File: config.mk
export PLATFORM = ihp-sg13g2
export DESIGN_NAME = uart_rx_frame
export DESIGN_NICKNAME = d
export VERILOG_FILES = /design/src/rtl/uart_rx_frame.sv
export SDC_FILE = /design/constraint.sdc
export NUM_CORES = 1
export LEC_CHECK = 0
export ABC_AREA = 1
export BUFFER_PORTS_ARGS = -buffer_cell sg13g2_buf_4
export CAP_MARGIN = 20
export CELL_PAD_IN_SITES_DETAIL_PLACEMENT = 1
export CELL_PAD_IN_SITES_GLOBAL_PLACEMENT = 1
export CORE_MARGIN = 17
export CORE_UTILIZATION = 49
export DETAILED_ROUTE_END_ITERATION = 8
export GPL_TIMING_DRIVEN = 1
export PLACE_DENSITY = 0.93
export SLEW_MARGIN = 20
export SYNTH_ARGS = -nofsm -noshare
export SYNTH_HDL_FRONTEND = slang
export SYNTH_SLANG_ARGS = --single-unit
File: constraint.sdc
create_clock -name clk -period 1.45 [get_ports clk]
set_input_delay 0.29 -clock clk [delete_from_list [all_inputs] [get_ports clk]]
set_output_delay 0.29 -clock clk [all_outputs]
set_load 0.03 [all_outputs]
File: src/rtl/uart_rx_frame.sv
// UART frame receiver: 16x oversampled, LSB-first, DBIT data bits, SB_TICK-tick stop window.
// Optional even-parity bit after the data bits when UART_RX_PARITY_EN is defined.
module uart_rx_frame #(
   parameter int DBIT    = 8,
   parameter int SB_TICK = 16
) (
   input  logic       clk,
   input  logic       rst_n,
   input  logic       rx,
   input  logic       s_tick,
   output logic [7:0] dout,
   output logic       rx_done_tick,
   output logic       frame_err,
   output logic       parity_err,
   output logic       rx_busy
);

   // state  | meaning
   // IDLE   | line idle, waiting for a low level on synchronized rx
   // START  | counting to mid start bit, rejects glitches shorter than half a bit
   // DATA   | sampling DBIT data bits at mid-bit, LSB first
   // PARITY | sampling the even-parity bit (UART_RX_PARITY_EN only)
   // STOP   | waiting for mid stop bit, then publishing the frame
   typedef enum logic [2:0] {
      IDLE,
      START,
      DATA,
`ifdef UART_RX_PARITY_EN
      PARITY,
`endif
      STOP
   } state_t;

   localparam logic [2:0] N_LAST = 3'(DBIT - 1);
   localparam logic [3:0] S_LAST = 4'(SB_TICK - 1);

   state_t          state;
   logic            rx_meta;
   logic            rx_sync;
   logic [3:0]      s;
   logic [2:0]      n;
   logic [DBIT-1:0] b;
`ifdef UART_RX_PARITY_EN
   logic            par_bad;
`endif

   assign rx_busy = (state != IDLE);

   always_ff @(posedge clk) begin
      if (!rst_n) begin
         state        <= IDLE;
         rx_meta      <= 1'b1;
         rx_sync      <= 1'b1;
         s            <= '0;
         n            <= '0;
         b            <= '0;
         dout         <= '0;
         rx_done_tick <= 1'b0;
         frame_err    <= 1'b0;
`ifdef UART_RX_PARITY_EN
         par_bad      <= 1'b0;
         parity_err   <= 1'b0;
`endif
      end else begin
         rx_meta      <= rx;
         rx_sync      <= rx_meta;
         rx_done_tick <= 1'b0;
         case (state)
            IDLE: begin
               if (!rx_sync) begin
                  state <= START;
                  s     <= '0;
               end
            end
            START: begin
               if (s_tick) begin
                  if (s == 4'd7) begin
                     s <= '0;
                     if (!rx_sync) begin
                        state <= DATA;
                        n     <= '0;
                     end else begin
                        state <= IDLE;
                     end
                  end else begin
                     s <= s + 4'd1;
                  end
               end
            end
            DATA: begin
               if (s_tick) begin
                  if (s == 4'd15) begin
                     s <= '0;
                     b <= {rx_sync, b[DBIT-1:1]};
                     if (n == N_LAST) begin
`ifdef UART_RX_PARITY_EN
                        state <= PARITY;
`else
                        state <= STOP;
`endif
                     end else begin
                        n <= n + 3'd1;
                     end
                  end else begin
                     s <= s + 4'd1;
                  end
               end
            end
`ifdef UART_RX_PARITY_EN
            PARITY: begin
               if (s_tick) begin
                  if (s == 4'd15) begin
                     s       <= '0;
                     par_bad <= (^b) ^ rx_sync;
                     state   <= STOP;
                  end else begin
                     s <= s + 4'd1;
                  end
               end
            end
`endif
            STOP: begin
               if (s_tick) begin
                  if (s == S_LAST) begin
                     s            <= '0;
                     state        <= IDLE;
                     dout         <= 8'(b);
                     frame_err    <= ~rx_sync;
                     rx_done_tick <= 1'b1;
`ifdef UART_RX_PARITY_EN
                     parity_err   <= par_bad;
`endif
                  end else begin
                     s <= s + 4'd1;
                  end
               end
            end
            default: state <= IDLE;
         endcase
      end
   end

`ifndef UART_RX_PARITY_EN
   assign parity_err = 1'b0;
`endif

endmodule

==> impl_metrics.json, run 1 <==
{
  "syn_area_mm2": 0.00260,
  "hold_viol": 0,
  "core_mm2": 0.00493,
  "clock_power_share_pct": 22.6,
  "syn-mean-instance-area_um2": 15.7,
  "post-route-drc-count": 0,
  "port_buffers": 14,
  "ff2ff_path_depth": 6,
  "wl_per_cell_um": 20.0,
  "crit_end": "b[3]",
  "cp.required_ps": 1540,
  "syn_to_final_growth_pct": 20.8,
  "drv_fanout": 0,
  "pwr-share-seq_pct": 61.3,
  "synth.area.top_cells": "dfrbpq_1, a21oi_1, nor2_1",
  "dpl.cell_count": 208,
  "comb_power_share_pct": 16.1,
  "finalMaxSlewViolations": 0,
  "postCtsSetupBuffers": 0,
  "ys_seq_area_share_pct": 54.7,
  "cp.arrival_ps": 1330,
  "internal_power_mw": 1.47,
  "timing.rr.start": "state[1]",
  "r2r-end": "b[3]",
  "grt_max_degree": 9,
  "r2r_slack_ps": 210,
  "cp-startpoint": "state[1]",
  "crit_fanout": 8,
  "ys_types": 19,
  "p_switching_mw": 0.428,
  "ant_nets": 0,
  "synth_area_leader_cell": "dfrbpq_1",
  "start_util_pct": 52.7,
  "yosysTopAreaCellShare_pct": 54.7,
  "gr-total-overflow": 0,
  "dp_hpwl_um": 3620,
  "grt_pass1_vias": 1250,
  "period_share_pct": 85.4,
  "switching_share_pct": 22.6,
  "grt_use_total_pct": 6.17,
  "fp-row-count": 18,
  "ios": 16,
  "clockBufferDepth": 2,
  "dieArea_mm2": 0.0114,
  "ctsResizeCount": 0,
  "power_mw": 1.90,
  "clock_skew_ps": 5.01,
  "wl_metal2_um": 2540,
  "holdBufCountCts": 0,
  "wl_um": 4390,
  "die_w_um": 107,
  "worstHoldStart": "rx",
  "fmax_mhz": 807,
  "powerDensity_mw_per_mm2": 605,
  "dr_wl_metal4_um": 71,
  "cts_buffers": 9,
  "final_nets": 223,
  "firstDrtPassIters": 4,
  "clock_latency_ps": 220,
  "rsz0062_at_grt": "false",
  "drive_gt1_share_pct": 21.4,
  "final_cell_mix": "dfrbpq_1, tiehi, inv_1, buf_4, nor2_1",
  "fin_crit_ps": 1240,
  "status": "completed",
  "crit_type": "reg2reg",
  "slew_headroom_pct": 90.2,
  "worstMarginPinSlew_ps": 247,
  "syn-instance-count": 165,
  "critPathCaptureType": "register",
  "grt_pass1_wl_um": 7410,
  "fillers": 344,
  "grt_antenna_before_repair": 0,
  "n_antenna_cell": 0,
  "via_count": 1154,
  "nWellTaps": 0,
  "synth_warnings": 1,
  "wl_metal3_um": 1780,
  "start_kind": "register",
  "cts_sinks": 29,
  "viasPerCell": 5.25,
  "maxCapViolCount": 0,
  "cts_max_level": 3,
  "p_leak_nw": 99.9,
  "cts-root-buf": "buf_4",
  "place_congestion": 0.455,
  "ys_ff_latch": 29,
  "final_cells": 220,
  "setup_viol": 0,
  "tritoncts": "done",
  "ir_drop_mv": 5.95,
  "clkSlewWorstSetupHoldPaths_ps": 40,
  "drt_first_iter_violations": 46,
  "finalSetupTns_ps": 0,
  "die_y_um": 107,
  "hold_class": "in2reg"
}
synth_stat cells:
master     n
nor3_1     6
tiehi      1
nor2b_1    4
buf_4      3
nand4_1    2
tielo      1
nand2_1   17
buf_1      3
dfrbpq_1  29
nor2_2    13
nor3_2     7
nand2b_1   2
nand3_1    6
a21oi_1   17
inv_2      2
o21ai_1   11
nor2_1    20
nand2_2    1
inv_1     20
flip-flops by register name (all words and copies together), names as in the netlist:
| signal | flops |
|---|---|
| b | 8 |
| dout | 8 |
| s | 4 |
| n | 3 |
| state | 2 |
| frame_err | 1 |
| rx_done_tick | 1 |
| rx_meta | 1 |
| rx_sync | 1 |
kinds of logic (layout without fill, tap and decap cells):
kind of cell	after synthesis	after routing	share of synthesized area (%)
other cells	2	30	0.559
buf+inv	28	55	7.26
simple gates	78	78	27.7
flops	29	29	54.7
compound gates	28	28	9.78
power by group through the flow:
stage / clock network, mW / registers [mW] / logic (mW)
after floorplan: 0 / 1.17 / 0.225
after global placement: 0 / 1.17 / 0.289
after detailed placement: 0 / 1.17 / 0.304
after CTS: 0.442 / 1.16 / 0.304
after global routing: 0.478 / 1.17 / 0.345
final: 0.429 / 1.16 / 0.307
how the worst min path moves through the flow:
stage / cells after the start / slack, ps / end
finish: 2 / 220 / rx_meta
global route: 2 / 210 / rx_meta
CTS: 2 / 220 / rx_meta
detailed placement: 1 / 270 / rx_sync
global placement: 1 / 260 / rx_sync
floorplan: 1 / 250 / rx_sync
layout make-up:
cell class | instances | area (µm²) | area share [%]
clock inverters | 3 | 16.3 | 0.520
repair buffers | 21 | 256 | 8.15
tie cells | 30 | 218 | 6.94
inverters | 22 | 123 | 3.93
clock buffers | 9 | 131 | 4.16
multi-input cells | 106 | 974 | 31.0
flip-flops and latches | 29 | 1420 | 45.3
routing by layer:
layer / vias up / part of all wire, % / global-route usage [%]
Metal2: 510 / 58 / 16.9
Metal5: - / 0 / 0
Metal4: 0 / 1.6 / 0
Metal3: 17 / 40 / 8.77
Metal1: 627 / - / -
through the flow:
step           setup WS, ps  area, µm²  hold WS, ps  utilization (%)
5_1_grt                69.7       3140          207             63.6
4_1_cts                 222       3140          219             63.6
3_5_place_dp            229       2990          273             60.7
2_1_floorplan           556       2800          253                -
3_3_place_gp            331       2990          258             60.7
6_report                211       3140          224             63.6
critical path: stages, from the launching register on:
cell	delay [ps]
dfrbpq_1	240
inv_1	100
nor2_2	130
nand3_1	240
buf_1	200
o21ai_1	140
a21oi_1	70
No activity file was read; power rests on OpenSTA's default activity.
==> run 2: changes to the inputs <==
- CORE_UTILIZATION: 49 -> 46
- MAX_ROUTING_LAYER: default -> Metal4
- PLACE_DENSITY: 0.93 -> 0.89
- clock period: 1.45 -> 1.3 ns (I/O delays scaled with it)
==> run 2 against run 1 <==
First-iteration DRC count up 70%. Global-route usage grew 2.6 points. Sequential share of layout area fell by 0.31 points. Sequential power up 12%. Core utilization is 4.5 points lower. Cell count is 1.4% higher. Non-clock buffer count up 3. Register-to-register slack worse by 80 ps. Die area increased by 4.4%. Clock-buffer cell count unchanged. Wire length is 12% higher. Clock power up 11%. Largest cell class unchanged.
==> impl_metrics.json, run 2 (synthesized netlist as in run 1, its figures left out) <==
{
  "cts_buffers": 9,
  "finalMaxSlewViolations": 0,
  "post-route-drc-count": 0,
  "worst_path_max_delay_cell": "dfrbpq_1",
  "nWellTaps": 0,
  "cts-root-buf": "buf_4",
  "cts_sinks": 29,
  "tritoncts": "done",
  "setup_viol": 0,
  "ant_nets": 0,
  "crit_fanout": 8,
  "max_stage_delay_ps": 200,
  "hold_class": "in2reg",
  "n_antenna_cell": 0,
  "viasPerCell": 5.51,
  "dp_hpwl_um": 3760,
  "slew_headroom_pct": 90.9,
  "start_util_pct": 48.6,
  "clock_latency_ps": 220,
  "core_mm2": 0.00534,
  "drive_gt1_share_pct": 21.1,
  "worstPathCellList": "nand2_2 -> nor3_2 -> nand4_1 -> buf_1 -> buf_1 -> nor2_2 -> nor3_2",
  "via_count": 1228,
  "final_nets": 226,
  "drt_first_iter_violations": 78,
  "finalCoreUtilization_pct": 59.2,
  "grt_antenna_before_repair": 0,
  "grt_max_degree": 9,
  "holdBufCountCts": 0,
  "wl_per_cell_um": 22.0,
  "dieArea_mm2": 0.0119,
  "critPathCaptureType": "register",
  "drv_fanout": 0,
  "die_y_um": 109,
  "cp.arrival_ps": 1260,
  "port_buffers": 14,
  "die_w_um": 109,
  "hold_viol": 0,
  "start_kind": "register",
  "clockBufferDepth": 2,
  "worstMarginPinSlew_ps": 229,
  "final_cell_mix": "dfrbpq_1, tiehi, inv_1, buf_4, nor2_1",
  "grt_pass1_wl_um": 8040,
  "power_mw": 2.13,
  "place_congestion": 0.565,
  "period_share_pct": 89.9,
  "clock_skew_ps": 3.77,
  "wl_um": 4910,
  "grt_pass1_vias": 1274,
  "fp-row-count": 19,
  "ir_drop_mv": 5.82,
  "powerDensity_mw_per_mm2": 673,
  "p_leak_nw": 126,
  "gr-total-overflow": 0,
  "fmax_mhz": 856,
  "cp.required_ps": 1390,
  "ios": 16,
  "maxCapViolCount": 0,
  "fin_crit_ps": 1170,
  "rsz0062_at_grt": "false",
  "firstDrtPassIters": 4,
  "status": "completed",
  "crit_type": "reg2reg",
  "top_regs": "b x8, dout x8, s x4",
  "finalSetupTns_ps": 0,
  "cts_max_level": 3,
  "clkSlewWorstSetupHoldPaths_ps": 40,
  "hold_slack_ps": 204,
  "syn_to_final_growth_pct": 21.6,
  "grt_use_total_pct": 8.72
}
-- run 2: worst max-delay path: cells and delay by family (launching register included) --
kind	cells	cell delay (ps)
simple gates	5	510
buf+inv	2	330
flops	1	200
-- run 2: through the flow --
step / instances / area, µm² / worst slack, ps
3_5_place_dp: 208 / 2990 / 145
2_1_floorplan: 193 / 2800 / 406
6_report: 223 / 3160 / 132
3_3_place_gp: 208 / 2990 / 183
4_1_cts: 220 / 3140 / 131
5_1_grt: 223 / 3160 / 2.28
-- run 2: area by class of cell --
type	instances	area [µm²]
fillers	378	2180
flip-flops and latches	29	1420
multi-input cells	106	974
repair buffers	24	278
tie cells	30	218
clock buffers	9	131
inverters	22	123
clock inverters	3	16.3
-- run 2: worst paths after layout --
check	end	slack (ps)	depth (start not counted)	start
worst max-delay path	dout[0]	130	7	s[1]
worst min-delay path	rx_meta	200	2	rx
worst max register to register	dout[0]	130	7	s[1]
worst min register to register	rx_sync	270	1	rx_meta
-- run 2: where the power goes --
| group | internal [mW] | switching (mW) | total [mW] |
|---|---|---|---|
| logic | 0.117 | 0.236 | 0.353 |
| clock network | 0.259 | 0.218 | 0.478 |
| registers | 1.26 | 0.0338 | 1.30 |
| total | 1.64 | 0.488 | 2.13 |
-- run 2: layer usage --
layer   global-route usage, %  vias to the layer above  wire length (µm)
Metal3                   8.88                       23              1860
Metal2                   17.2                      568              2970
Metal1                      -                      637                 -
Metal4                      0                        0                75
Metal5                      -                        -                 0
-- run 2: repair_timing --
action,4_1_cts,5_1_grt
setup buffers,0,3
gates resized for setup,0,1
hold endpoints to repair,0,0
endpoints found under the setup margin,0,4
==> run 3: changes to the inputs <==
--- a/config.mk
+++ b/config.mk
@@ -13,3 +13,3 @@
 export CORE_MARGIN = 17
-export CORE_UTILIZATION = 46
+export CORE_UTILIZATION = 41
 export DETAILED_ROUTE_END_ITERATION = 8
@@ -17,3 +17,3 @@
 export MAX_ROUTING_LAYER = Metal4
-export PLACE_DENSITY = 0.89
+export PLACE_DENSITY = 0.84
 export SLEW_MARGIN = 20
==> constraint.sdc (replaced) <==
create_clock -name clk -period 0.9 [get_ports clk]
set_input_delay 0.18 -clock clk [delete_from_list [all_inputs] [get_ports clk]]
set_output_delay 0.18 -clock clk [all_outputs]
set_load 0.02 [all_outputs]
==> run 3 against run 2 <==
The flow now finishes with violations (setup timing). Register-to-register slack got worse by 350 ps. Critical path depth rose by 1. Sequential share of layout area is 6.3 points lower. Clock skew increased by 6.0 ps. Largest power group unchanged. Cell count is 16% higher. Via count rose by 8.2%. Fmax rose by 4.9%. First-iteration DRC count grew 1.3%. Setup slack got worse by 350 ps. Die area increased by 8.3%. Core utilization is 2.5 points higher. Power increased by 63%. Largest cell class unchanged.
==> impl_metrics.json, run 3 (synthesized netlist as in run 1, its figures left out) <==
{
  "nWellTaps": 0,
  "violations": "setup timing",
  "final_cell_mix": "buf_1, tiehi, nor2_2, dfrbpq_1, buf_4",
  "cp.arrival_ps": 1200,
  "fp-row-count": 20,
  "gr-total-overflow": 0,
  "worstPathCellList": "nand2_2 -> nor3_2 -> nand4_1 -> buf_4 -> inv_4 -> buf_8 -> nor2_2 -> nor3_2",
  "drv_fanout": 0,
  "powerDensity_mw_per_mm2": 937,
  "hold_viol": 0,
  "port_buffers": 14,
  "grt_max_degree": 9,
  "fin_crit_ps": 1110,
  "finalCoreUtilization_pct": 61.6,
  "status": "complete, but fails checks",
  "start_util_pct": 43.4,
  "top_regs": "b x8, dout x8, s x4",
  "crit_type": "reg2reg",
  "cts_sinks": 29,
  "n_antenna_cell": 0,
  "hold_slack_ps": 132,
  "worstMarginPinSlew_ps": 159,
  "holdBufCountCts": 0,
  "max_stage_delay_ps": 200,
  "grt_pass1_vias": 1376,
  "dieArea_mm2": 0.0129,
  "via_count": 1329,
  "clkSlewWorstSetupHoldPaths_ps": 40,
  "path_common_cell": "nor3_2",
  "core_mm2": 0.00599,
  "syn_to_final_growth_pct": 42.0,
  "die_w_um": 114,
  "grt_use_total_pct": 8.15,
  "clockBufferDepth": 2,
  "place_congestion": 0.564,
  "critPathCaptureType": "register",
  "finalSetupTns_ps": -3200,
  "grt_antenna_before_repair": 0,
  "ant_nets": 0,
  "power_mw": 3.46,
  "worst_path_max_delay_cell": "dfrbpq_1",
  "tritoncts": "done",
  "cts-root-buf": "buf_4",
  "final_nets": 261,
  "crit_fanout": 4,
  "viasPerCell": 5.15,
  "wl_per_cell_um": 22.3,
  "crit_buf_inv": 3,
  "post-route-drc-count": 0,
  "finalMaxSlewViolations": 0,
  "dp_hpwl_um": 3860,
  "cts_max_level": 3,
  "rsz0062_at_grt": "true",
  "wl_um": 5760,
  "cts_buffers": 9,
  "p_leak_nw": 133,
  "maxCapViolCount": 0,
  "period_share_pct": 124,
  "clock_skew_ps": 9.76,
  "drive_gt1_share_pct": 39.9,
  "die_y_um": 114,
  "dp_slack_ps": -105,
  "cp.required_ps": 990,
  "ir_drop_mv": 8.15,
  "ios": 16,
  "start_kind": "register",
  "clock_latency_ps": 220,
  "drt_first_iter_violations": 79,
  "grt_pass1_wl_um": 8220,
  "firstDrtPassIters": 4,
  "setup_viol": 28,
  "worst_slack_ps": -214,
  "fillers": 425,
  "fmax_mhz": 898,
  "path_delay_family": "simple AND/OR/NAND/NOR gates",
  "hold_class": "in2reg",
  "slew_headroom_pct": 93.7,
  "final_common_cell": "buf_1"
}
[run 3: cell types whose count changed in the layout (fill, tap and decap cells not counted), sizes merged]
| cell | delta |
|---|---|
| buf | +35 |
[run 3: worst paths after layout]
check,start,endpoint,slack (ps),cells past startpoint
hold reg to reg,rx_meta,rx_sync,280,1
setup / recovery,s[0],dout[4],-210,8
setup reg to reg,s[0],dout[4],-210,8
hold / removal,rx,rx_meta,130,2
[run 3: per-stage QoR]
stage          cell area, µm²  std cells
5_1_grt                  3690        258
2_1_floorplan            2800        193
3_3_place_gp             3170        228
4_1_cts                  3500        246
6_report                 3690        258
3_5_place_dp             3170        228
[run 3: metal layers]
| layer | wire length, µm | vias up | global-route usage, % |
|---|---|---|---|
| Metal5 | 0 | - | - |
| Metal4 | 91 | 0 | 0 |
| Metal3 | 2230 | 20 | 8.82 |
| Metal2 | 3440 | 606 | 15.4 |
| Metal1 | - | 703 | - |
[run 3: repair_timing]
item	CTS	global route
resized for setup	28	26
endpoints found under the setup margin	23	24
pin swaps	4	19
setup buffers	6	14
[run 3: power by group]
part           internal (mW)  switching [mW]
Sequential              1.83          0.0518
Combinational          0.372           0.494
Clock                  0.375           0.332
Total                   2.58           0.878
[run 3: area by class of cell]
| cell class | instances | area, µm² | share of cell area [%] |
|---|---|---|---|
| inverter | 22 | 138 | 3.74 |
| clock inverter | 3 | 16.3 | 0.442 |
| sequential | 29 | 1430 | 38.6 |
| timing repair buffer | 59 | 630 | 17.1 |
| multi-input combinational | 106 | 1130 | 30.7 |
| tie | 30 | 218 | 5.90 |
| clock buffer | 9 | 131 | 3.54 |
